This run uses the IHP SG13G2 PDK with a modified .lib file. The gates' delay, capacitance and power values were changed, so the results differ from those of the original IHP SG13G2. The other PDK files (.lef, .gds, wire RC) are unchanged.

<file path="config.mk">
export PLATFORM = ihp-sg13g2
export DESIGN_NAME = ps2_keypad_decoder
export DESIGN_NICKNAME = d
export VERILOG_FILES = /design/src/rtl/ps2_pkg.sv /design/src/rtl/ps2_rx_frame.sv /design/src/rtl/ps2_keypad_decoder.sv
export SDC_FILE = /design/constraint.sdc
export NUM_CORES = 1
export LEC_CHECK = 0
export BUFFER_PORTS_ARGS = -buffer_cell sg13g2_buf_2
export CAP_MARGIN = 15
export CORE_MARGIN = 17
export CORE_UTILIZATION = 64
export CTS_CLUSTER_DIAMETER = 150
export DETAILED_ROUTE_END_ITERATION = 16
export LIB_FILES = /design/modified/sg13g2_stdcell_typ_1p20V_25C.lib
export PLACE_DENSITY = 0.91
export SETUP_SLACK_MARGIN = 0.5
export SLEW_MARGIN = 20
export SYNTH_ARGS = -nofsm -noshare
export SYNTH_HDL_FRONTEND = slang
export SYNTH_SLANG_ARGS = --single-unit
</file>
<file path="constraint.sdc">
create_clock -name clk -period 2.8 [get_ports clk]
set_input_delay 0.56 -clock clk [delete_from_list [all_inputs] [get_ports clk]]
set_output_delay 0.56 -clock clk [all_outputs]
set_load 0.02 [all_outputs]
</file>
<file path="src/rtl/ps2_pkg.sv">
// rtl/ps2_pkg.sv - shared decoder state type, prefix byte constants and default key table
package ps2_pkg;

    // Decoder FSM states: which prefix bytes are pending for the next data byte.
    typedef enum logic [1:0] {
        ST_IDLE    = 2'd0,
        ST_EXT     = 2'd1,
        ST_BRK     = 2'd2,
        ST_EXT_BRK = 2'd3
    } dec_state_t;

    localparam logic [7:0] CODE_EXT = 8'hE0;
    localparam logic [7:0] CODE_BRK = 8'hF0;

    // Key i scan code lives in bits [8i+7:8i]; key 0 (0x16) is the low byte.
    localparam logic [127:0] DEFAULT_KEY_TABLE = {
        8'h3C, 8'h35, 8'h2C, 8'h2D, 8'h24, 8'h1D, 8'h15, 8'h46,
        8'h3E, 8'h3D, 8'h36, 8'h2E, 8'h25, 8'h26, 8'h1E, 8'h16
    };

endpackage

</file>
<file path="src/rtl/ps2_rx_frame.sv">
// rtl/ps2_rx_frame.sv - PS/2 line synchroniser, sample tick divider and 11-bit frame receiver
//
// Ports:
//   clk, rst_n            system clock, asynchronous active-low reset
//   ps2_clk, ps2_data     raw PS/2 lines (asynchronous)
//   tick                  one-clk pulse every CLK_DIV cycles, all sampling happens on it
//   byte_valid, byte_data combinational pulse + data byte of a good frame (tick cycle)
//   frame_error           combinational pulse on bad start/parity/stop or frame timeout
module ps2_rx_frame #(
    parameter int CLK_DIV       = 249,
    parameter int FRAME_TIMEOUT = 4000
) (
    input  logic       clk,
    input  logic       rst_n,
    input  logic       ps2_clk,
    input  logic       ps2_data,
    output logic       tick,
    output logic       byte_valid,
    output logic [7:0] byte_data,
    output logic       frame_error
);

    localparam int DIV_W = $clog2(CLK_DIV) + 1;
    localparam int TO_W  = $clog2(FRAME_TIMEOUT) + 1;
    localparam int BIT_W = $clog2(11) + 1;

    localparam logic [DIV_W-1:0] DIV_LAST = DIV_W'(CLK_DIV - 1);
    localparam logic [TO_W-1:0]  TO_LIM   = TO_W'(FRAME_TIMEOUT);
    localparam logic [BIT_W-1:0] BIT_LAST = BIT_W'(10);

    logic [DIV_W-1:0] div_cnt;
    logic             clk_s1, clk_s2, data_s1, data_s2;
    logic             clk_prev;
    logic [BIT_W-1:0] bit_cnt;
    logic [9:0]       shreg;
    logic [TO_W-1:0]  to_cnt;
    logic             fall, last_bit, frame_ok, timeout;
    logic [10:0]      frame;

    assign tick     = (div_cnt == DIV_LAST);
    assign fall     = tick && clk_prev && !clk_s2;
    assign last_bit = fall && (bit_cnt == BIT_LAST);

    // The 11th bit is used straight from the synchroniser so the frame can be
    // judged in the same tick cycle it completes.
    assign frame    = {data_s2, shreg};
    assign frame_ok = !frame[0] && frame[10] && (^frame[9:1]);
    assign timeout  = tick && !fall && (bit_cnt != '0) && (to_cnt >= TO_LIM);

    assign byte_data   = frame[8:1];
    assign byte_valid  = last_bit && frame_ok;
    assign frame_error = (last_bit && !frame_ok) || timeout;

    always_ff @(posedge clk or negedge rst_n) begin
        if (!rst_n) begin
            div_cnt <= '0;
        end else if (tick) begin
            div_cnt <= '0;
        end else begin
            div_cnt <= div_cnt + 1'b1;
        end
    end

    always_ff @(posedge clk or negedge rst_n) begin
        if (!rst_n) begin
            clk_s1  <= 1'b1;
            clk_s2  <= 1'b1;
            data_s1 <= 1'b1;
            data_s2 <= 1'b1;
        end else begin
            clk_s1  <= ps2_clk;
            clk_s2  <= clk_s1;
            data_s1 <= ps2_data;
            data_s2 <= data_s1;
        end
    end

    // The timeout counter starts on the tick of the start bit and covers the
    // whole frame; it saturates rather than wraps.
    always_ff @(posedge clk or negedge rst_n) begin
        if (!rst_n) begin
            clk_prev <= 1'b1;
            bit_cnt  <= '0;
            shreg    <= '0;
            to_cnt   <= '0;
        end else if (tick) begin
            clk_prev <= clk_s2;
            if (last_bit || timeout) begin
                bit_cnt <= '0;
                to_cnt  <= '0;
            end else begin
                if (fall) begin
                    shreg   <= {data_s2, shreg[9:1]};
                    bit_cnt <= bit_cnt + 1'b1;
                end
                if ((fall || bit_cnt != '0) && to_cnt < TO_LIM) begin
                    to_cnt <= to_cnt + 1'b1;
                end
            end
        end
    end

endmodule

</file>
<file path="src/rtl/ps2_keypad_decoder.sv">
// rtl/ps2_keypad_decoder.sv - PS/2 scan-code decoder with key table match and LED drive
//
// Ports:
//   clk, rst_n                       system clock, asynchronous active-low reset
//   ps2_clk, ps2_data                raw PS/2 lines
//   event_valid                      one-clk pulse per decoded scan-code sequence
//   event_code/event_break/event_ext final byte and F0/E0 flags, valid with event_valid
//   key_hit                          one-clk pulse, bit i on non-extended make of table key i
//   key_led                          LED drive (timed hold or follow-key, by LED_MODE)
//   frame_error                      one-clk pulse on a bad or timed-out frame
module ps2_keypad_decoder
    import ps2_pkg::*;
#(
    parameter int                    CLK_DIV       = 249,
    parameter int                    NUM_KEYS      = 16,
    parameter logic [NUM_KEYS*8-1:0] KEY_TABLE     = DEFAULT_KEY_TABLE,
    parameter int                    FRAME_TIMEOUT = 4000,
    parameter int                    HOLD_TICKS    = 10000000,
    parameter int                    LED_MODE      = 0
) (
    input  logic                clk,
    input  logic                rst_n,
    input  logic                ps2_clk,
    input  logic                ps2_data,
    output logic                event_valid,
    output logic [7:0]          event_code,
    output logic                event_break,
    output logic                event_ext,
    output logic [NUM_KEYS-1:0] key_hit,
    output logic [NUM_KEYS-1:0] key_led,
    output logic                frame_error
);

    localparam int                HOLD_W    = $clog2(HOLD_TICKS) + 1;
    localparam logic [HOLD_W-1:0] HOLD_LAST = HOLD_W'(HOLD_TICKS - 1);

    logic                tick;
    logic                byte_valid;
    logic [7:0]          byte_data;
    logic                rx_error;
    dec_state_t          state;
    logic [HOLD_W-1:0]   hold_cnt;
    logic [NUM_KEYS-1:0] match, hit_next, rel_next;
    logic                is_ext, is_brk, is_data;

    ps2_rx_frame #(
        .CLK_DIV       (CLK_DIV),
        .FRAME_TIMEOUT (FRAME_TIMEOUT)
    ) u_rx (
        .clk         (clk),
        .rst_n       (rst_n),
        .ps2_clk     (ps2_clk),
        .ps2_data    (ps2_data),
        .tick        (tick),
        .byte_valid  (byte_valid),
        .byte_data   (byte_data),
        .frame_error (rx_error)
    );

    // hit_next / rel_next are what this byte does to the table keys; they
    // feed key_hit and both LED modes in the same edge as the event.
    always_comb begin
        match = '0;
        for (int i = 0; i < NUM_KEYS; i++) begin
            match[i] = (byte_data == KEY_TABLE[8*i +: 8]);
        end
        is_ext   = (state == ST_EXT) || (state == ST_EXT_BRK);
        is_brk   = (state == ST_BRK) || (state == ST_EXT_BRK);
        is_data  = byte_valid && (byte_data != CODE_EXT) && (byte_data != CODE_BRK);
        hit_next = (is_data && !is_ext && !is_brk) ? match : '0;
        rel_next = (is_data && !is_ext && is_brk)  ? match : '0;
    end

    always_ff @(posedge clk or negedge rst_n) begin
        if (!rst_n) begin
            state       <= ST_IDLE;
            event_valid <= 1'b0;
            event_code  <= '0;
            event_break <= 1'b0;
            event_ext   <= 1'b0;
            key_hit     <= '0;
            key_led     <= '0;
            frame_error <= 1'b0;
            hold_cnt    <= '0;
        end else begin
            event_valid <= 1'b0;
            key_hit     <= '0;
            frame_error <= rx_error;

            if (rx_error) begin
                state <= ST_IDLE;
            end else if (byte_valid) begin
                if (byte_data == CODE_EXT) begin
                    // Prefix flags only accumulate, so E0 after F0 also
                    // lands in EXT_BRK; repeats of a seen prefix are ignored.
                    if (state == ST_IDLE) begin
                        state <= ST_EXT;
                    end else if (state == ST_BRK) begin
                        state <= ST_EXT_BRK;
                    end
                end else if (byte_data == CODE_BRK) begin
                    if (state == ST_IDLE) begin
                        state <= ST_BRK;
                    end else if (state == ST_EXT) begin
                        state <= ST_EXT_BRK;
                    end
                end else begin
                    event_valid <= 1'b1;
                    event_code  <= byte_data;
                    event_break <= is_brk;
                    event_ext   <= is_ext;
                    key_hit     <= hit_next;
                    state       <= ST_IDLE;
                end
            end

            if (LED_MODE == 0) begin
                // A fresh hit restarts the hold even on the expiry tick.
                if (hit_next != '0) begin
                    key_led  <= hit_next;
                    hold_cnt <= '0;
                end else if (key_led != '0 && tick) begin
                    if (hold_cnt >= HOLD_LAST) begin
                        key_led  <= '0;
                        hold_cnt <= '0;
                    end else begin
                        hold_cnt <= hold_cnt + 1'b1;
                    end
                end
            end else begin
                key_led <= (key_led | hit_next) & ~rel_next;
            end
        end
    end

endmodule

</file>
<file path="ihp-sg13g2_excerpts/config.mk">
# Excerpt of ihp-sg13g2/config.mk
# The design's config.mk overrides what is set with ?=.
export DONT_USE_CELLS += \
sg13g2_lgcp_1 \
sg13g2_sighold \
sg13g2_slgcp_1 \
sg13g2_dfrbp_2
export CORE_MARGIN ?= 17.5
export PLACE_DENSITY ?= 0.65
export MIN_ROUTING_LAYER    ?= Metal2
export MAX_ROUTING_LAYER    ?= Metal5
</file>
<file path="ihp-sg13g2_excerpts/tech.lef">
# Excerpt of ihp-sg13g2/lef/sg13g2_tech.lef
LAYER Metal2
  TYPE ROUTING ;
  DIRECTION VERTICAL ;
  PITCH 0.48 ;
  WIDTH 0.20 ;
END Metal2
LAYER Metal3
  TYPE ROUTING ;
  DIRECTION HORIZONTAL ;
  PITCH 0.42 ;
  WIDTH 0.20 ;
END Metal3
LAYER Metal4
  TYPE ROUTING ;
  DIRECTION VERTICAL ;
  PITCH 0.48 ;
  WIDTH 0.20 ;
END Metal4
LAYER Metal5
  TYPE ROUTING ;
  DIRECTION HORIZONTAL ;
  PITCH 0.42 ;
  WIDTH 0.20 ;
END Metal5
# Excerpt of ihp-sg13g2/lef/sg13g2_stdcell.lef
SITE CoreSite
  CLASS CORE ;
  SIZE 0.48 BY 3.78 ;
END CoreSite
</file>
<file path="ihp-sg13g2_excerpts/setRC.tcl">
# Excerpt of ihp-sg13g2/setRC.tcl
# kohm/um and pF/um, for estimates until the routed wires are extracted.
set_layer_rc -layer Metal2 -resistance 2.53519E-03 -capacitance 1.69121E-04
set_layer_rc -layer Metal3 -resistance 1.54329E-03 -capacitance 1.82832E-04
set_layer_rc -layer Metal4 -resistance 6.31424E-04 -capacitance 1.66454E-04
set_layer_rc -layer Metal5 -resistance 6.84051E-04 -capacitance 8.57431E-05
set_wire_rc -signal -resistance 2.07259E-03 -capacitance 1.73072E-04
set_wire_rc -clock -resistance 2.48603E-03 -capacitance 1.44812E-04
</file>
<file path="ihp-sg13g2_excerpts/modified/cells.lib">
/* modified .lib (not the original values) */
/* An excerpt, not the whole library; the values are the modified ones that the flow read. It holds,
   for a selection of cell families, the type with the most instances after synthesis of run 1. Some
   cells of the worst setup path after layout of run 1 are included. Delay tables are given for some
   arcs of that path, cut to the rows and columns near its slews and loads. Where several tables fit
   an arc's edges, the slowest sets its delay; tables that set no delay on this path are left out.
   The other tables are samples, cut to their first index points. Other cells, attributes and tables
   are omitted. */
/* /design/modified/sg13g2_stdcell_typ_1p20V_25C.lib (modified) */
library (sg13g2_stdcell_typ_1p20V_25C) {
  delay_model : table_lookup;
  capacitive_load_unit (1,pf);
  leakage_power_unit : "1pW";
  time_unit : "1ns";
  voltage_unit : "1V";
  nom_voltage : 1.2;
  power_lut_template (POWER_7x7ds1) {
    variable_1 : input_transition_time;
    variable_2 : total_output_net_capacitance;
  }
  lu_table_template (TIMING_DELAY_7x7ds1) {
    variable_1 : input_net_transition;
    variable_2 : total_output_net_capacitance;
  }
  power_lut_template (passive_POWER_7x1ds1) {
    variable_1 : input_transition_time;
  }
  cell (sg13g2_a21oi_1) {
    area : 9.072;
    cell_leakage_power : 101.885;
    pin (Y) {
      direction : "output";
      function : "!((A1*A2)+B1)";
      max_capacitance : 0.3;
    }
    pin (A1) {
      direction : "input";
      capacitance : 0.00265225;
      rise_capacitance : 0.00262761;
      fall_capacitance : 0.00267689;
    }
    pin (A2) {
      direction : "input";
      capacitance : 0.00268355;
      rise_capacitance : 0.00272432;
      fall_capacitance : 0.00264278;
    }
    pin (B1) {
      direction : "input";
      capacitance : 0.0025329;
      rise_capacitance : 0.00259494;
      fall_capacitance : 0.00247086;
    }
  }
  cell (sg13g2_a221oi_1) {
    area : 14.5152;
    pin (Y) {
      direction : "output";
      function : "!((A1*A2)+(B1*B2)+C1)";
      max_capacitance : 0.3;
      timing () {
        related_pin : "B1";
        timing_sense : negative_unate;
        timing_type : combinational;
        when : "(A1 * !A2 * B2 * !C1)";
        cell_rise (TIMING_DELAY_7x7ds1) {
          index_1 ("0.0966, 0.174, 0.3294");
          index_2 ("0.001, 0.0234");
          values ( \
            "0.123326, 0.32921", \
            "0.143002, 0.355436", \
            "0.171637, 0.406303" \
          );
        }
      }
    }
    pin (A1) {
      direction : "input";
      capacitance : 0.00261056;
      rise_capacitance : 0.0025883;
      fall_capacitance : 0.00263283;
    }
    pin (A2) {
      direction : "input";
      capacitance : 0.00264217;
      rise_capacitance : 0.00268467;
      fall_capacitance : 0.00259969;
    }
    pin (B1) {
      direction : "input";
      capacitance : 0.00257359;
      rise_capacitance : 0.00256626;
      fall_capacitance : 0.00258091;
    }
    pin (B2) {
      direction : "input";
      capacitance : 0.00265812;
      rise_capacitance : 0.00271502;
      fall_capacitance : 0.00260123;
    }
    pin (C1) {
      direction : "input";
      capacitance : 0.00251319;
      rise_capacitance : 0.00258137;
      fall_capacitance : 0.00244502;
    }
  }
  cell (sg13g2_and2_1) {
    area : 9.072;
    cell_leakage_power : 96.327;
    pin (X) {
      direction : "output";
      function : "(A*B)";
      max_capacitance : 0.3;
    }
    pin (A) {
      direction : "input";
      capacitance : 0.00185607;
      rise_capacitance : 0.00185739;
      fall_capacitance : 0.00185474;
    }
    pin (B) {
      direction : "input";
      capacitance : 0.00185137;
      rise_capacitance : 0.00189033;
      fall_capacitance : 0.0018124;
    }
  }
  cell (sg13g2_and4_1) {
    area : 14.5152;
    pin (X) {
      direction : "output";
      function : "(A*B*C*D)";
      max_capacitance : 0.3;
      timing () {
        related_pin : "A";
        timing_sense : positive_unate;
        timing_type : combinational;
        cell_rise (TIMING_DELAY_7x7ds1) {
          index_1 ("0.0966, 0.174, 0.3294");
          index_2 ("0.001, 0.0234, 0.039, 0.0648");
          values ( \
            "0.122281, 0.193301, 0.231965, 0.293627", \
            "0.143161, 0.214961, 0.253882, 0.315733", \
            "0.174685, 0.248197, 0.287314, 0.34933" \
          );
        }
      }
    }
    pin (A) {
      direction : "input";
      capacitance : 0.00172993;
      rise_capacitance : 0.00172017;
      fall_capacitance : 0.00173969;
    }
    pin (B) {
      direction : "input";
      capacitance : 0.00182193;
      rise_capacitance : 0.00184709;
      fall_capacitance : 0.00179676;
    }
    pin (C) {
      direction : "input";
      capacitance : 0.00181857;
      rise_capacitance : 0.00185053;
      fall_capacitance : 0.00178661;
    }
    pin (D) {
      direction : "input";
      capacitance : 0.00182438;
      rise_capacitance : 0.00186323;
      fall_capacitance : 0.00178552;
    }
  }
  cell (sg13g2_buf_1) {
    area : 7.2576;
    cell_leakage_power : 78.3251;
    pin (X) {
      direction : "output";
      function : "A";
      max_capacitance : 0.3;
      timing () {
        related_pin : "A";
        timing_sense : positive_unate;
        timing_type : combinational;
        cell_fall (TIMING_DELAY_7x7ds1) {
          index_1 ("0.0186, 0.0966, 0.174, 0.3294, 0.6408");
          index_2 ("0.0234, 0.039, 0.0648");
          values ( \
            "0.0690502, 0.0913754, 0.128108", \
            "0.090967, 0.113334, 0.150096", \
            "0.104617, 0.127054, 0.163914", \
            "0.124537, 0.146913, 0.183814", \
            "0.151854, 0.174253, 0.211066" \
          );
        }
      }
    }
    pin (A) {
      direction : "input";
      capacitance : 0.00183335;
      rise_capacitance : 0.00185711;
      fall_capacitance : 0.00180958;
    }
  }
  cell (sg13g2_dfrbpq_1) {
    area : 48.9888;
    cell_leakage_power : 449.254;
    pin (Q) {
      direction : "output";
      function : "IQ";
      max_capacitance : 0.3;
      timing () {
        related_pin : "CLK";
        timing_sense : non_unate;
        timing_type : rising_edge;
        cell_rise (TIMING_DELAY_7x7ds1) {
          index_1 ("0.0186, 0.0966");
          index_2 ("0.0234, 0.039");
          values ( \
            "0.228203, 0.272818", \
            "0.267493, 0.312228" \
          );
        }
      }
    }
    pin (CLK) {
      direction : "input";
      capacitance : 0.00288047;
      rise_capacitance : 0.00308812;
      fall_capacitance : 0.0026382;
      internal_power () {
        rise_power (passive_POWER_7x1ds1) {
          index_1 ("0.0186, 0.0966");
          values ( \
            "0.0117096, 0.0113001" \
          );
        }
      }
    }
    pin (D) {
      direction : "input";
      capacitance : 0.0014764;
      rise_capacitance : 0.00146591;
      fall_capacitance : 0.00148691;
    }
    pin (RESET_B) {
      direction : "input";
      capacitance : 0.00529013;
      rise_capacitance : 0.00530045;
      fall_capacitance : 0.00528152;
    }
    ff (IQ,IQN) {
      clear : "RESET_B'";
      clocked_on : "CLK";
      next_state : "D";
    }
  }
  cell (sg13g2_inv_1) {
    area : 5.4432;
    cell_leakage_power : 41.5821;
    pin (Y) {
      direction : "output";
      function : "!(A)";
      max_capacitance : 0.3;
      timing () {
        related_pin : "A";
        timing_sense : negative_unate;
        timing_type : combinational;
        cell_rise (TIMING_DELAY_7x7ds1) {
          index_1 ("0.0186, 0.0966, 0.174");
          index_2 ("0.001, 0.0234, 0.039");
          values ( \
            "0.0170687, 0.0704644, 0.106354", \
            "0.0330617, 0.105725, 0.143044", \
            "0.0410512, 0.133655, 0.175327" \
          );
        }
      }
    }
    pin (A) {
      direction : "input";
      capacitance : 0.00252336;
      rise_capacitance : 0.0025689;
      fall_capacitance : 0.00247782;
    }
  }
  cell (sg13g2_mux2_1) {
    area : 18.144;
    cell_leakage_power : 285.753;
    pin (X) {
      direction : "output";
      function : "(!S*A0)+(S*A1)";
      max_capacitance : 0.3;
      timing () {
        related_pin : "A0";
        timing_sense : positive_unate;
        timing_type : combinational;
        cell_fall (TIMING_DELAY_7x7ds1) {
          index_1 ("0.0186, 0.0966, 0.174");
          index_2 ("0.001, 0.0234");
          values ( \
            "0.0942698, 0.166468", \
            "0.12492, 0.198175", \
            "0.148139, 0.223595" \
          );
        }
      }
    }
    pin (A0) {
      direction : "input";
      capacitance : 0.00228005;
      rise_capacitance : 0.00231487;
      fall_capacitance : 0.00224523;
    }
    pin (A1) {
      direction : "input";
      capacitance : 0.00236538;
      rise_capacitance : 0.00240006;
      fall_capacitance : 0.0023307;
    }
    pin (S) {
      direction : "input";
      capacitance : 0.00414125;
      rise_capacitance : 0.0041792;
      fall_capacitance : 0.0041033;
    }
  }
  cell (sg13g2_nand2_1) {
    area : 7.2576;
    cell_leakage_power : 86.1203;
    pin (Y) {
      direction : "output";
      function : "!(A*B)";
      max_capacitance : 0.3;
      internal_power () {
        related_pin : "B";
        rise_power (POWER_7x7ds1) {
          index_1 ("0.0186, 0.0966");
          index_2 ("0.001, 0.0234");
          values ( \
            "0.00163043, 0.00175375", \
            "0.00150292, 0.00163996" \
          );
        }
      }
    }
    pin (A) {
      direction : "input";
      capacitance : 0.00285707;
      rise_capacitance : 0.00289836;
      fall_capacitance : 0.00281578;
    }
    pin (B) {
      direction : "input";
      capacitance : 0.00294834;
      rise_capacitance : 0.00306507;
      fall_capacitance : 0.0028316;
    }
  }
  cell (sg13g2_nand4_1) {
    area : 10.8864;
    pin (Y) {
      direction : "output";
      function : "!(A*B*C*D)";
      max_capacitance : 0.3;
      timing () {
        related_pin : "D";
        timing_sense : negative_unate;
        timing_type : combinational;
        cell_fall (TIMING_DELAY_7x7ds1) {
          index_1 ("0.0966, 0.174");
          index_2 ("0.001, 0.0234, 0.039");
          values ( \
            "0.102266, 0.272586, 0.388121", \
            "0.11891, 0.29463, 0.410671" \
          );
        }
      }
    }
    pin (A) {
      direction : "input";
      capacitance : 0.00284232;
      rise_capacitance : 0.00287345;
      fall_capacitance : 0.00281118;
    }
    pin (B) {
      direction : "input";
      capacitance : 0.00298024;
      rise_capacitance : 0.00307591;
      fall_capacitance : 0.00288455;
    }
    pin (C) {
      direction : "input";
      capacitance : 0.00299878;
      rise_capacitance : 0.00310704;
      fall_capacitance : 0.00289052;
    }
    pin (D) {
      direction : "input";
      capacitance : 0.00296935;
      rise_capacitance : 0.00309006;
      fall_capacitance : 0.00284865;
    }
  }
  cell (sg13g2_nor2_1) {
    area : 7.2576;
    cell_leakage_power : 49.7541;
    pin (Y) {
      direction : "output";
      function : "!(A+B)";
      max_capacitance : 0.3;
    }
    pin (A) {
      direction : "input";
      capacitance : 0.00310149;
      rise_capacitance : 0.00307242;
      fall_capacitance : 0.00313056;
    }
    pin (B) {
      direction : "input";
      capacitance : 0.00297744;
      rise_capacitance : 0.00305263;
      fall_capacitance : 0.00290225;
    }
  }
  cell (sg13g2_nor2b_1) {
    area : 9.072;
    pin (Y) {
      direction : "output";
      function : "!(A+!B_N)";
      max_capacitance : 0.3;
      timing () {
        related_pin : "B_N";
        timing_sense : positive_unate;
        timing_type : combinational;
        cell_fall (TIMING_DELAY_7x7ds1) {
          index_1 ("0.0186, 0.0966");
          index_2 ("0.001, 0.0234");
          values ( \
            "0.0459644, 0.0880768", \
            "0.0720126, 0.115046" \
          );
        }
      }
    }
    pin (A) {
      direction : "input";
      capacitance : 0.00298195;
      rise_capacitance : 0.00305733;
      fall_capacitance : 0.00290657;
    }
    pin (B_N) {
      direction : "input";
      capacitance : 0.00231125;
      rise_capacitance : 0.00234205;
      fall_capacitance : 0.00228045;
    }
  }
  cell (sg13g2_o21ai_1) {
    area : 9.072;
    cell_leakage_power : 146.902;
    pin (Y) {
      direction : "output";
      function : "!((A1+A2)*B1)";
      max_capacitance : 0.3;
      timing () {
        related_pin : "A2";
        timing_sense : negative_unate;
        timing_type : combinational;
        cell_fall (TIMING_DELAY_7x7ds1) {
          index_1 ("0.0966, 0.174, 0.3294");
          index_2 ("0.0234, 0.039");
          values ( \
            "0.168741, 0.233757", \
            "0.197652, 0.26575", \
            "0.244209, 0.320506" \
          );
        }
      }
      internal_power () {
        related_pin : "B1";
        rise_power (POWER_7x7ds1) {
          index_1 ("0.0186, 0.0966, 0.174");
          index_2 ("0.001, 0.0234");
          values ( \
            "0.0019678, 0.00256453", \
            "0.00178959, 0.00229028", \
            "0.00196188, 0.0021222" \
          );
        }
      }
    }
    pin (A1) {
      direction : "input";
      capacitance : 0.00276467;
      rise_capacitance : 0.00284063;
      fall_capacitance : 0.00268871;
    }
    pin (A2) {
      direction : "input";
      capacitance : 0.00273929;
      rise_capacitance : 0.00289258;
      fall_capacitance : 0.002586;
    }
    pin (B1) {
      direction : "input";
      capacitance : 0.0026319;
      rise_capacitance : 0.00270569;
      fall_capacitance : 0.0025581;
    }
  }
  cell (sg13g2_or3_1) {
    area : 12.7008;
    cell_leakage_power : 113.388;
    pin (X) {
      direction : "output";
      function : "(A+B+C)";
      max_capacitance : 0.3;
      timing () {
        related_pin : "A";
        timing_sense : positive_unate;
        timing_type : combinational;
        cell_rise (TIMING_DELAY_7x7ds1) {
          index_1 ("0.0186, 0.0966");
          index_2 ("0.001, 0.0234, 0.039");
          values ( \
            "0.0639108, 0.130875, 0.174148", \
            "0.104388, 0.171742, 0.214976" \
          );
        }
      }
    }
    pin (A) {
      direction : "input";
      capacitance : 0.00233481;
      rise_capacitance : 0.00234433;
      fall_capacitance : 0.00232529;
    }
    pin (B) {
      direction : "input";
      capacitance : 0.00227487;
      rise_capacitance : 0.00230794;
      fall_capacitance : 0.00224179;
    }
    pin (C) {
      direction : "input";
      capacitance : 0.00216277;
      rise_capacitance : 0.00224945;
      fall_capacitance : 0.0020761;
    }
  }
  cell (sg13g2_xnor2_1) {
    area : 14.5152;
    cell_leakage_power : 218.139;
    pin (Y) {
      direction : "output";
      function : "!(A^B)";
      max_capacitance : 0.3;
      timing () {
        related_pin : "A";
        timing_sense : non_unate;
        timing_type : combinational;
        cell_rise (TIMING_DELAY_7x7ds1) {
          index_1 ("0.0186, 0.0966, 0.174");
          index_2 ("0.001, 0.0234, 0.039");
          values ( \
            "0.0369893, 0.126762, 0.187916", \
            "0.0557177, 0.148636, 0.210038", \
            "0.0673521, 0.16753, 0.229461" \
          );
        }
      }
    }
    pin (A) {
      direction : "input";
      capacitance : 0.00460987;
      rise_capacitance : 0.00463708;
      fall_capacitance : 0.00458265;
    }
    pin (B) {
      direction : "input";
      capacitance : 0.00417241;
      rise_capacitance : 0.00418988;
      fall_capacitance : 0.00415495;
    }
  }
}
</file>
(results with the modified .lib)
# --- After elaboration in Yosys (flattened, before gate mapping) ---
# Cells that the tools add are included.
op_classes:
  n_mux: 28
  add_sub_neg: 4
  n_reduce_logical: 43
  n_lt_le_gt_ge: 3
  eq_ne: 27
  bitwise_logic: 4
ops:
  columns: ["cell", "count"]
  rows:
  - ["16-bit two-way mux", 8]
  - ["8-bit by 6-bit == test with 1-bit output, second input constant", 11]
  - ["25-bit two-way mux", 3]
  - ["8-bit by 5-bit == test with 1-bit output, second input constant", 4]
  - ["16-bit nonzero test", 2]
  - ["13-bit two-way mux", 2]
  - ["25-bit by 1-bit adder with 25-bit output, second input constant", 1]
  - ["25-bit by 24-bit greater-or-equal comparator with 1-bit output, second input constant", 1]
  - ["8-bit == test, second input constant", 2]
  - ["1-bit logical AND", 16]
  - ["2-bit two-way mux", 8]
  - ["8-bit inequality test, second input constant", 2]
  - ["13-bit by 1-bit adder with 13-bit output, second input constant", 1]
  - ["13-bit by 12-bit greater-or-equal comparator with 1-bit output, second input constant", 1]
  - ["13-bit by 12-bit less-than comparator with 1-bit output, second input constant", 1]
  - ["5-bit two-way mux", 2]
  - ["2-bit nonzero test", 5]
  - ["9-bit by 1-bit adder with 9-bit output, second input constant", 1]
  - ["9-bit by 8-bit == test with 1-bit output, second input constant", 1]
  - ["9-bit two-way mux", 1]
  - ["9-bit XOR reduction", 1]
  - ["8-bit by 7-bit == test with 1-bit output, second input constant", 1]
  - ["1-bit zero test", 6]
  - ["2-bit AND reduction", 3]
  - ["other kinds (13)", 25]
word_totals:
  output_inout_bits: 44
  ff_bits: 113
  wordCells: 127
  inputBits: 4

# --- Logic depth before layout (Yosys ltp) ---
# Gate-level depths: netlist of run 1.
depth:
  depth_word: 14
  mapped_depth: 11
  ltp_nobuf: 7

# --- Cells and area by module ---
# Synthesis of run 1 repeated with hierarchy kept, for this count alone.
unflattened:
  hier_cells: 569
  area_unflattened_um2: 9955.0
by_module_without_submodules:
  columns: ["mod", "area_per_inst_um2", "n_inst", "cells_each", "seq_area_each_um2"]
  rows:
  - ["ps2_keypad_decoder", 6168.8, 1, 360, 3429.2]
  - ["ps2_rx_frame", 3786.3, 1, 209, 2057.5]

# --- Worst setup path after synthesis of run 1 ---
# Ideal clock, no wire load.
synth_path:
  path_kind: "register -> register"
  startpoint: "register hold_cnt[0]"
  endpoint: "register hold_cnt[0]"
  n_path_buf: 4
  arrival_time_ns: 1.107
  setup_slack_ns: 1.574
  path_stages_with_launch: 12
  path_cell_list: "dfrbpq_1 -> buf_16 -> and4_1 -> buf_8 -> nand4_1 -> a221oi_1 -> o21ai_1 -> buf_4 -> and2_1 -> buf_4 -> mux2_1 -> nor2b_1"
synth_via:
  elab_chain_len: 4
synth_rtl:
  columns: ["item", "line", "rtl"]
  rows:
  - ["start, declared", "ps2_keypad_decoder.sv:42", "logic [HOLD_W-1:0] hold_cnt;"]
  - ["start signal, assigned", "ps2_keypad_decoder.sv:127", "hold_cnt <= hold_cnt + 1'b1;"]
  - ["25-bit by 1-bit adder with 25-bit output / 25-bit by 24-bit greater-or-equal comparator with 1-bit output (equally long branches)", "ps2_keypad_decoder.sv:127, ps2_keypad_decoder.sv:123", null]
  - ["25-bit two-way mux *", "ps2_keypad_decoder.sv:123", "if (hold_cnt >= HOLD_LAST) begin"]
  - ["25-bit two-way mux *", "ps2_keypad_decoder.sv:122", "end else if (key_led != '0 && tick) begin"]
  - ["25-bit two-way mux *", "ps2_keypad_decoder.sv:119", "if (hit_next != '0) begin"]
# Every way passes the cells marked *; elsewhere a longest branch is shown, timed or not. The select of a mux whose other input is x is not followed.
# A chain may end at the register's enable or synchronous reset.

# --- Final worst setup path of run 1 ---
# Ends and elaborated chain as after synthesis.

# --- Cells and area after synthesis of run 1, for the excerpt's cell types ---
synth_cell_usage:
  columns: ["cell_type", "count", "area_um2"]
  rows:
  - ["dfrbpq_1", 112, 5486.7]
  - ["nand2_1", 50, 362.9]
  - ["o21ai_1", 40, 362.9]
  - ["a21oi_1", 36, 326.6]
  - ["nor2_1", 36, 261.3]
  - ["buf_1", 22, 159.7]
  - ["and2_1", 19, 172.4]
  - ["mux2_1", 18, 326.6]
  - ["nand4_1", 15, 163.3]
  - ["inv_1", 15, 81.6]
  - ["nor2b_1", 11, 99.8]
  - ["xnor2_1", 10, 145.2]
  - ["a221oi_1", 4, 58.1]
  - ["and4_1", 4, 58.1]
  - ["or3_1", 3, 38.1]
  - ["types not in the excerpt (21)", 176, 2133.6]
  - ["total", 571, 10236.7]

# --- Cell delays on the worst setup path of the routed design of run 1 ---
# Extracted parasitics: loads include the wires, and delays are computed at the effective capacitance, not at the whole load.
layout_path_start:
  path_kind: "register -> register"
  launch_clk_at_ns: 0.1857
layout_path_arcs:
  columns: ["cell_type", "pins", "edge_in_out", "input_wire_delay_ns", "input_transition_ns", "fanout", "load_pF", "arc_delay_ns"]
  rows:
  - ["dfrbpq_1", "CLK -> Q", "rise -> rise", 0.0000, 0.0205, 6, 0.0292, 0.2454]
  - ["and4_1", "A -> X", "rise -> rise", 0.0005, 0.1277, 8, 0.0341, 0.2283]
  - ["nand4_1", "D -> Y", "rise -> fall", 0.0006, 0.1316, 4, 0.0159, 0.2246]
  - ["a221oi_1", "B1 -> Y", "fall -> rise", 0.0002, 0.1972, 1, 0.0046, 0.1816]
  - ["o21ai_1", "A2 -> Y", "rise -> fall", 0.0000, 0.1286, 8, 0.0293, 0.2056]
  - ["buf_1", "A -> X", "fall -> fall", 0.0003, 0.1857, 8, 0.0300, 0.1154]
  - ["and2_1", "B -> X", "fall -> fall", 0.0003, 0.0641, 3, 0.0105, 0.0906]
  - ["buf_1", "A -> X", "fall -> fall", 0.0001, 0.0364, 7, 0.0397, 0.0970]
  - ["mux2_1", "A0 -> X", "fall -> fall", 0.0006, 0.0818, 1, 0.0059, 0.1350]
  - ["nor2b_1", "B_N -> Y", "fall -> fall", 0.0000, 0.0479, 1, 0.0033, 0.0600]
layout_capture:
  arrival_time_ns: 1.7719
  required_ns: 2.8677
  setup_slack_ns: 1.0958

(results with the modified .lib)
==> metrics.csv, run 1 <==
stage;metric;value;unit
status;run_status;complete, but fails checks;
status;violations;max-fanout violations;
clocking;clock-sinks;112;
place;place_hpwl;12500;microns
die;initial_core_util;67.3;%
detailed_routing;metal2_length;9210;microns
sta;max_clock_freq;587;MHz
die;die_w;160;microns
place;gp_congestion;0.461;
logic_synthesis;ys.warnings.count;1;
die;coreArea;15200;sq um
sta;hold_viol;0;
grt;grt_max_degree;17;
final_layout;diodes;0;
sta;maxSlewHeadroom;83.7;%
sta;min_period;1.70;ns
min_path;worstHoldStart;u_rx.data_s1$_DFF_PN1_;
logic_synthesis;synth_area;10200;sq um
sta;rsz0062_at_grt;no;
sta;clock_skew;0.00313;ns
power;total_power;0.00328;W
detailed_routing;route.metal4.wl;895;microns
detailed_routing;highest_layer;Metal5;
setup_path;start_kind;register;
logic_synthesis;yosysSeqAreaShare;53.6;%
setup_path;crit_required;2.87;ns
clocking;clk_pin_slew_worst_paths;0.02;ns
die;die_height;160;microns
sta;period_share;60.9;%
grt;grt_pass1_vias;4274;
logic_synthesis;synthCells;571;
sta;setup-violations-final;0;
final_layout;drive_above_1_share;12.7;%
sta;final_max_slew_viol_count;0;
grt;grt.overflow.total;0;
clocking;cts_root_buffer;buf_4;
detailed_routing;first_pass_iters;6;
sta;setup_tns;0;ns
setup_path;reg2reg_from;hold_cnt[0]$_DFFE_PN0P_;
clocking;postCtsSetupBuffers;0;
job;maxCapViolCount;0;
clocking;cts_buffers;17;
sta;whs;0.199;ns
clocking;htreeDepth;4;
min_path;hold_path.class;reg2reg;
power;p_leak;267;nW
detailed_routing;route.metal3.wl;6760;microns
grt;grt_pass1_wl;27500;microns
setup_path;startpoint;hold_cnt[0]$_DFFE_PN0P_;
grt;antenna_found_initial;0;
setup_path;path_class;reg2reg;
final_layout;final_nets;634;
clocking;clk_path_buf_depth;2;
die;ios;48;
final_layout;syn_to_final_growth;4.95;%
logic_synthesis;ys_types;36;
place;portBuffers;47;
setup_path;cp.arrival;1.77;ns
logic_synthesis;ys.flop_type;dfrbpq_1;
final_layout;fin_cells;628;
clocking;clock_latency;0.19;ns
power;peakVddDrop;3740;uV
setup_path;cp-end-kind;register;
sta;worstMarginPinSlew;0.409;ns
logic_synthesis;synth-seq-cells;112;
grt;grt.total_usage;9.05;%
detailed_routing;viasPerCell;7.05;
logic_synthesis;synth_nets;575;
detailed_routing;drt_iter0_drc;421;
die;well_tap_count;0;
clocking;cts_hold_buf;0;
sta;drv_fanout;1;
die;rows;32;
power;powerDensity;305;nW/um^2
detailed_routing;drc;0;
detailed_routing;wirelength;16900;microns
die;dieArea;25800;sq um
detailed_routing;wl_per_cell;26.9;microns
place;dp_cells;611;
detailed_routing;vias;4428;
setup_path;path_max_fanout;8;
clocking;postCtsResizedCells;0;
logic_synthesis;syn_area_per_cell;17.9;sq um
setup_path;r2r_setup_slack;1.10;ns
final_layout;fill_cells;643;
clocking;cts_tree;done;
detailed_routing;ant_nets;0;
[flip-flops by register name, indices dropped and copies added, names as in the netlist, 2 cells and up]
| register | flops |
|---|---|
| u_rx.div_cnt | 9 |
| u_rx.shreg | 10 |
| key_led | 16 |
| hold_cnt | 24 |
| event_code | 8 |
| state | 2 |
| u_rx.bit_cnt | 5 |
| key_hit | 16 |
| u_rx.to_cnt | 13 |
[layer usage]
layer,vias up,GRT usage [%]
Metal5,-,0
Metal3,206,12.3
Metal2,2036,25.4
Metal1,2184,-
Metal4,2,0.0701
[logic make-up after synthesis]
kind of cell	after synthesis	synth area share, %
AOI/OAI and AO/OA	110	11.0
DFF	112	53.6
muxes	18	3.19
and+or+nand+nor	242	22.3
buffers and inverters	70	7.27
xor gates and xnor gates	19	2.69
[layout by cell type, fill, tap and decap left out, types with 10 or more instances in the layout]
cell        n
buf_1      46
nor2b_1    11
inv_1      15
xnor2_1    10
nand3_1    18
nand4_1    15
nor3_1     24
nand2_1    50
buf_2      48
nor4_1     22
buf_8      16
nor2_1     36
a21o_1     27
mux2_1     18
dfrbpq_1  112
a21oi_1    36
and2_1     19
o21ai_1    40
nand2b_1   10
[cell usage after synthesis (all sizes together), types with 4 or more instances]
library cell | count | area (sq um)
and4 | 4 | 58.1
nor2b | 12 | 112
inv | 16 | 88.9
and3 | 6 | 76.2
nand3 | 18 | 163
a21oi | 36 | 327
a221oi | 4 | 58.1
nand2b | 10 | 90.7
mux2 | 18 | 327
and2 | 19 | 172
buf | 54 | 655
nand3b | 6 | 76.2
a21o | 27 | 343
o21ai | 40 | 363
xnor2 | 10 | 145
nor2 | 40 | 305
nand2 | 52 | 385
nor4 | 27 | 348
nand4 | 15 | 163
nor3 | 26 | 250
dfrbpq | 112 | 5490
xor2 | 9 | 131
[critical path, stage by stage (launching register included)]
cell	delay [ns]
dfrbpq_1	0.25
and4_1	0.23
nand4_1	0.22
a221oi_1	0.18
o21ai_1	0.21
buf_1	0.12
and2_1	0.09
buf_1	0.10
mux2_1	0.14
nor2b_1	0.06
[stage by stage]
step / util (%) / setup slack, ns / cell area [sq um]
after floorplan: - / 1.57 / 10200
after global placement: 68.0 / 1.25 / 10400
after detailed placement: 68.0 / 1.14 / 10400
after CTS: 70.6 / 1.12 / 10700
after global routing: 70.6 / 0.937 / 10700
final: 70.6 / 1.10 / 10700
[where the power goes]
part	switching, W	internal [W]
clock	0.000349	0.000600
combinational	0.0000241	0.00000848
sequential	0.000000676	0.00229
total	0.000373	0.00290
[layout make-up]
type | instances | area, sq um | area share, %
clock buffer | 17 | 392 | 3.65
inverter | 16 | 88.9 | 0.828
multi-input combinational | 389 | 4010 | 37.3
sequential | 112 | 5490 | 51.1
timing repair buffer | 94 | 769 | 7.16
[path summary, 6_finish.rpt]
path / to / depth (start not counted)
max: hold_cnt[0]$_DFFE_PN0P_ / 9
min: u_rx.data_s2$_DFF_PN1_ / 0
max reg2reg: hold_cnt[0]$_DFFE_PN0P_ / 9
min reg2reg: u_rx.data_s2$_DFF_PN1_ / 0
max in group asynchronous: hold_cnt[13]$_DFFE_PN0P_ / 6
min in group asynchronous: u_rx.to_cnt[11]$_DFFE_PN0P_ / 1
Power figures use the tool's default switching activity.
==> inputs of run 2 (changes only) <==
Settings changed: ABC_AREA from default to 1, CORE_UTILIZATION 64 to 60, PLACE_DENSITY 0.91 to 0.85.
Clock period 2.8 ns to 1.65 ns, I/O delays scaled along.
(results with the modified .lib)
==> metrics.csv, run 2 <==
stage;metric;value;unit;change
place;portBuffers;47;;unchanged
setup_path;crit_required;1.73;ns;was 2.87 ns
status;violations;max-fanout violations, negative setup slack;;was max-fanout violations
detailed_routing;wl_per_cell;30.2;microns;was 26.9 microns
power;p_leak;264;nW;was 267 nW
power;peakVddDrop;5450;uV;was 3740 uV
logic_synthesis;yosysTopAreaCellShare;50.0;%;was 53.6%
die;initial_core_util;61.5;%;was 67.3%
final_layout;drive_above_1_share;34.7;%;was 12.7%
sta;setup-violations-final;3;;was 0
place;placed_cell_area;11600;sq um;was 10,400 sq um
sta;rsz0062_at_grt;yes;;was no
die;well_tap_count;0;;unchanged
logic_synthesis;ys.flop_type;dfrbpq_1;;unchanged
sta;hold_viol;0;;unchanged
final_layout;largestRegisters;hold_cnt: 24 flops, key_hit: 16 flops, key_led: 16 flops;;unchanged
logic_synthesis;synth.most_common_cell;nor2_1;;was dfrbpq_1
detailed_routing;wirelength;31100;microns;was 16,900 microns
final_layout;final_common_cell;buf_1;;was dfrbpq_1
logic_synthesis;syn_area_per_cell;14.6;sq um;was 17.9 sq um
logic_synthesis;synth_top_area_cell;dfrbpq_1;;unchanged
final_layout;seq_area;5520;sq um;was 5490 sq um
clocking;cts_buffers;17;;unchanged
min_path;hold_path.class;reg2reg;;unchanged
logic_synthesis;yosysSeqAreaShare;50.0;%;was 53.6%
status;run_status;complete, but fails checks;;unchanged
die;rows;35;;was 32
sta;fin_ws;-0.0181;ns;was 1.10 ns
detailed_routing;drc;0;;unchanged
logic_synthesis;synth_nets;756;;was 575
detailed_routing;route.metal3.wl;11000;microns;was 6760 microns
sta;min_period;1.67;ns;was 1.70 ns
final_layout;mostFrequentLayoutCells;buf_1, nor2_1, dfrbpq_1;;was dfrbpq_1, nand2_1, buf_2
clocking;cts_tree;done;;unchanged
clocking;clk_pin_slew_worst_paths;0.02;ns;about the same
logic_synthesis;synth-seq-cells;112;;unchanged
final_layout;regMostFlops;hold_cnt;;unchanged
logic_synthesis;synth_area;11000;sq um;was 10,200 sq um
sta;clock_skew;0.0108;ns;was 0.00313 ns
sta;final_max_slew_viol_count;0;;unchanged
detailed_routing;first_pass_iters;6;;unchanged
logic_synthesis;ys.warnings.count;1;;unchanged
logic_synthesis;synthCells;752;;was 571
setup_path;cp-end-kind;register;;unchanged
die;die_height;169;microns;was 160 microns
grt;grt.overflow.total;0;;unchanged
final_layout;syn_to_final_growth;32.9;%;was 4.95%
setup_path;cp.arrival;1.75;ns;was 1.77 ns
sta;period_share;101;%;was 60.9%
clocking;clock_latency;0.20;ns;was 0.19 ns
final_layout;largest_register_ffs;24;;unchanged
final_layout;multi_input_area;5230;sq um;was 4010 sq um
clocking;htreeDepth;4;;unchanged
die;dieArea;28600;sq um;was 25,800 sq um
detailed_routing;metal2_length;15400;microns;was 9210 microns
logic_synthesis;ys_types;30;;was 36
job;maxCapViolCount;0;;unchanged
detailed_routing;route.metal4.wl;4590;microns;was 895 microns
detailed_routing;viasPerCell;6.87;;was 7.05
setup_path;path_class;reg2reg;;unchanged
logic_synthesis;synthTopCellsByArea;dfrbpq_1, nor2_1, nand2_1;;was dfrbpq_1, nand2_1, o21ai_1
grt;antenna_found_initial;0;;unchanged
die;die_w;169;microns;was 160 microns
detailed_routing;drt_iter0_drc;629;;was 421
sta;max_clock_freq;599;MHz;was 587 MHz
grt;grt_max_degree;17;;unchanged
grt;grt_pass1_wl;36000;microns;was 27,500 microns
grt;grt.total_usage;10.6;%;was 9.05%
place;post-place-ws;-0.0364;ns;was 1.14 ns
grt;grt_pass1_vias;5649;;was 4,274
power;powerDensity;399;nW/um^2;was 305 nW/um^2
power;total_power;0.00582;W;was 0.00328 W
die;ios;48;;unchanged
clocking;clock-sinks;112;;unchanged
logic_synthesis;synthTopCellsByCount;nor2_1, dfrbpq_1, inv_1, nand2_1, nand3_1;;was dfrbpq_1, nand2_1, o21ai_1, a21oi_1, nor2_1
clocking;clk_path_buf_depth;2;;unchanged
setup_path;path_max_fanout;6;;was 8
detailed_routing;vias;7069;;was 4,428
place;gp_congestion;0.461;;about the same
sta;drv_fanout;1;;unchanged
setup_path;start_kind;register;;unchanged
place;place_hpwl;14600;microns;was 12,500 microns
final_layout;fill_cells;544;;was 643
final_layout;final_cell_area;14600;sq um;was 10,700 sq um
clocking;cts_root_buffer;buf_4;;unchanged
detailed_routing;ant_nets;0;;unchanged
final_layout;diodes;0;;unchanged
final_layout;final_nets;1020;;was 634
die;coreArea;17800;sq um;was 15,200 sq um
sta;maxSlewHeadroom;88.4;%;was 83.7%
sta;worstMarginPinSlew;0.290;ns;was 0.409 ns
## run 2: critical path, cell delays in order, from the launching register on
cell and delay, ns:
dfrbpq_2 0.20, nand3_1 0.08, buf_2 0.07, nor2_2 0.05
nand3_1 0.15, nor3_2 0.13, inv_2 0.06, nor3_2 0.14
nand3_1 0.12, buf_1 0.07, a21oi_2 0.07, nor2_2 0.05
inv_2 0.04, nor2_2 0.03, o21ai_1 0.04, buf_2 0.09
buf_8 0.06, buf_1 0.05, nor2_2 0.02, nor2_2 0.05
## run 2: through the flow
step                cells  hold slack (ns)  setup TNS, ns  util (%)
finish               1029            0.199        -0.0491      81.7
global route         1029            0.195          -2.74      81.7
CTS                   944            0.199              0      73.7
detailed placement    828            0.192        -0.0836      64.8
global placement      828            0.190              0      64.8
floorplan             752            0.189              0         -
## run 2: final timing paths
path	depth (start not counted)	startpoint	slack (ns)	endpoint
hold reg to reg	0	u_rx.data_s1$_DFF_PN1_	0.20	u_rx.data_s2$_DFF_PN1_
setup / recovery	19	u_rx.div_cnt[3]$_DFF_PN0_	-0.02	key_led[0]$_DFFE_PN0P_
setup reg to reg	19	u_rx.div_cnt[3]$_DFF_PN0_	-0.02	key_led[0]$_DFFE_PN0P_
max in group asynchronous	4	rst_n	0.82	u_rx.div_cnt[2]$_DFF_PN0_
min in group asynchronous	1	rst_n	0.32	event_code[3]$_DFFE_PN0P_
hold / removal	0	u_rx.data_s1$_DFF_PN1_	0.20	u_rx.data_s2$_DFF_PN1_
## run 2: cell type report
type | instances | share of cell area [%]
Multi-Input combinational cell | 510 | 35.9
Clock buffer | 32 | 3.44
Timing Repair Buffer | 271 | 18.6
Sequential cell | 112 | 37.9
Inverter | 104 | 4.21
## run 2: cell families (layout without fill, tap and decap cells)
group / Yosys count / count (layout) / synth area share [%]
AO/OA/AOI/OAI: 58 / 58 / 5.05
flip-flops: 112 / 112 / 50.0
AND/OR/NAND/NOR: 422 / 422 / 32.6
XOR/XNOR: 30 / 30 / 3.97
buffers and inverters: 130 / 407 / 8.31
## run 2: power by group
group          total (W)  switching, W  internal [W]
combinational  0.0000570     0.0000437     0.0000133
clock            0.00187      0.000703       0.00116
sequential       0.00390    0.00000155       0.00390
total            0.00582      0.000748       0.00507
## run 2: what timing repair did
action / 4_1_cts / 5_1_grt
cloned: 0 / 0
endpoints found under the setup margin: 89 / 92
hold buffers: 0 / 0
pin swaps: 44 / 72
setup buffers: 84 / 85
resized for setup: 104 / 151
## run 2: routing by layer
layer / GRT usage (%) / share of wire, %
Metal2: 29.4 / 50
Metal3: 14.5 / 35
Metal4: 0.238 / 15
Metal5: 0 / 0.27
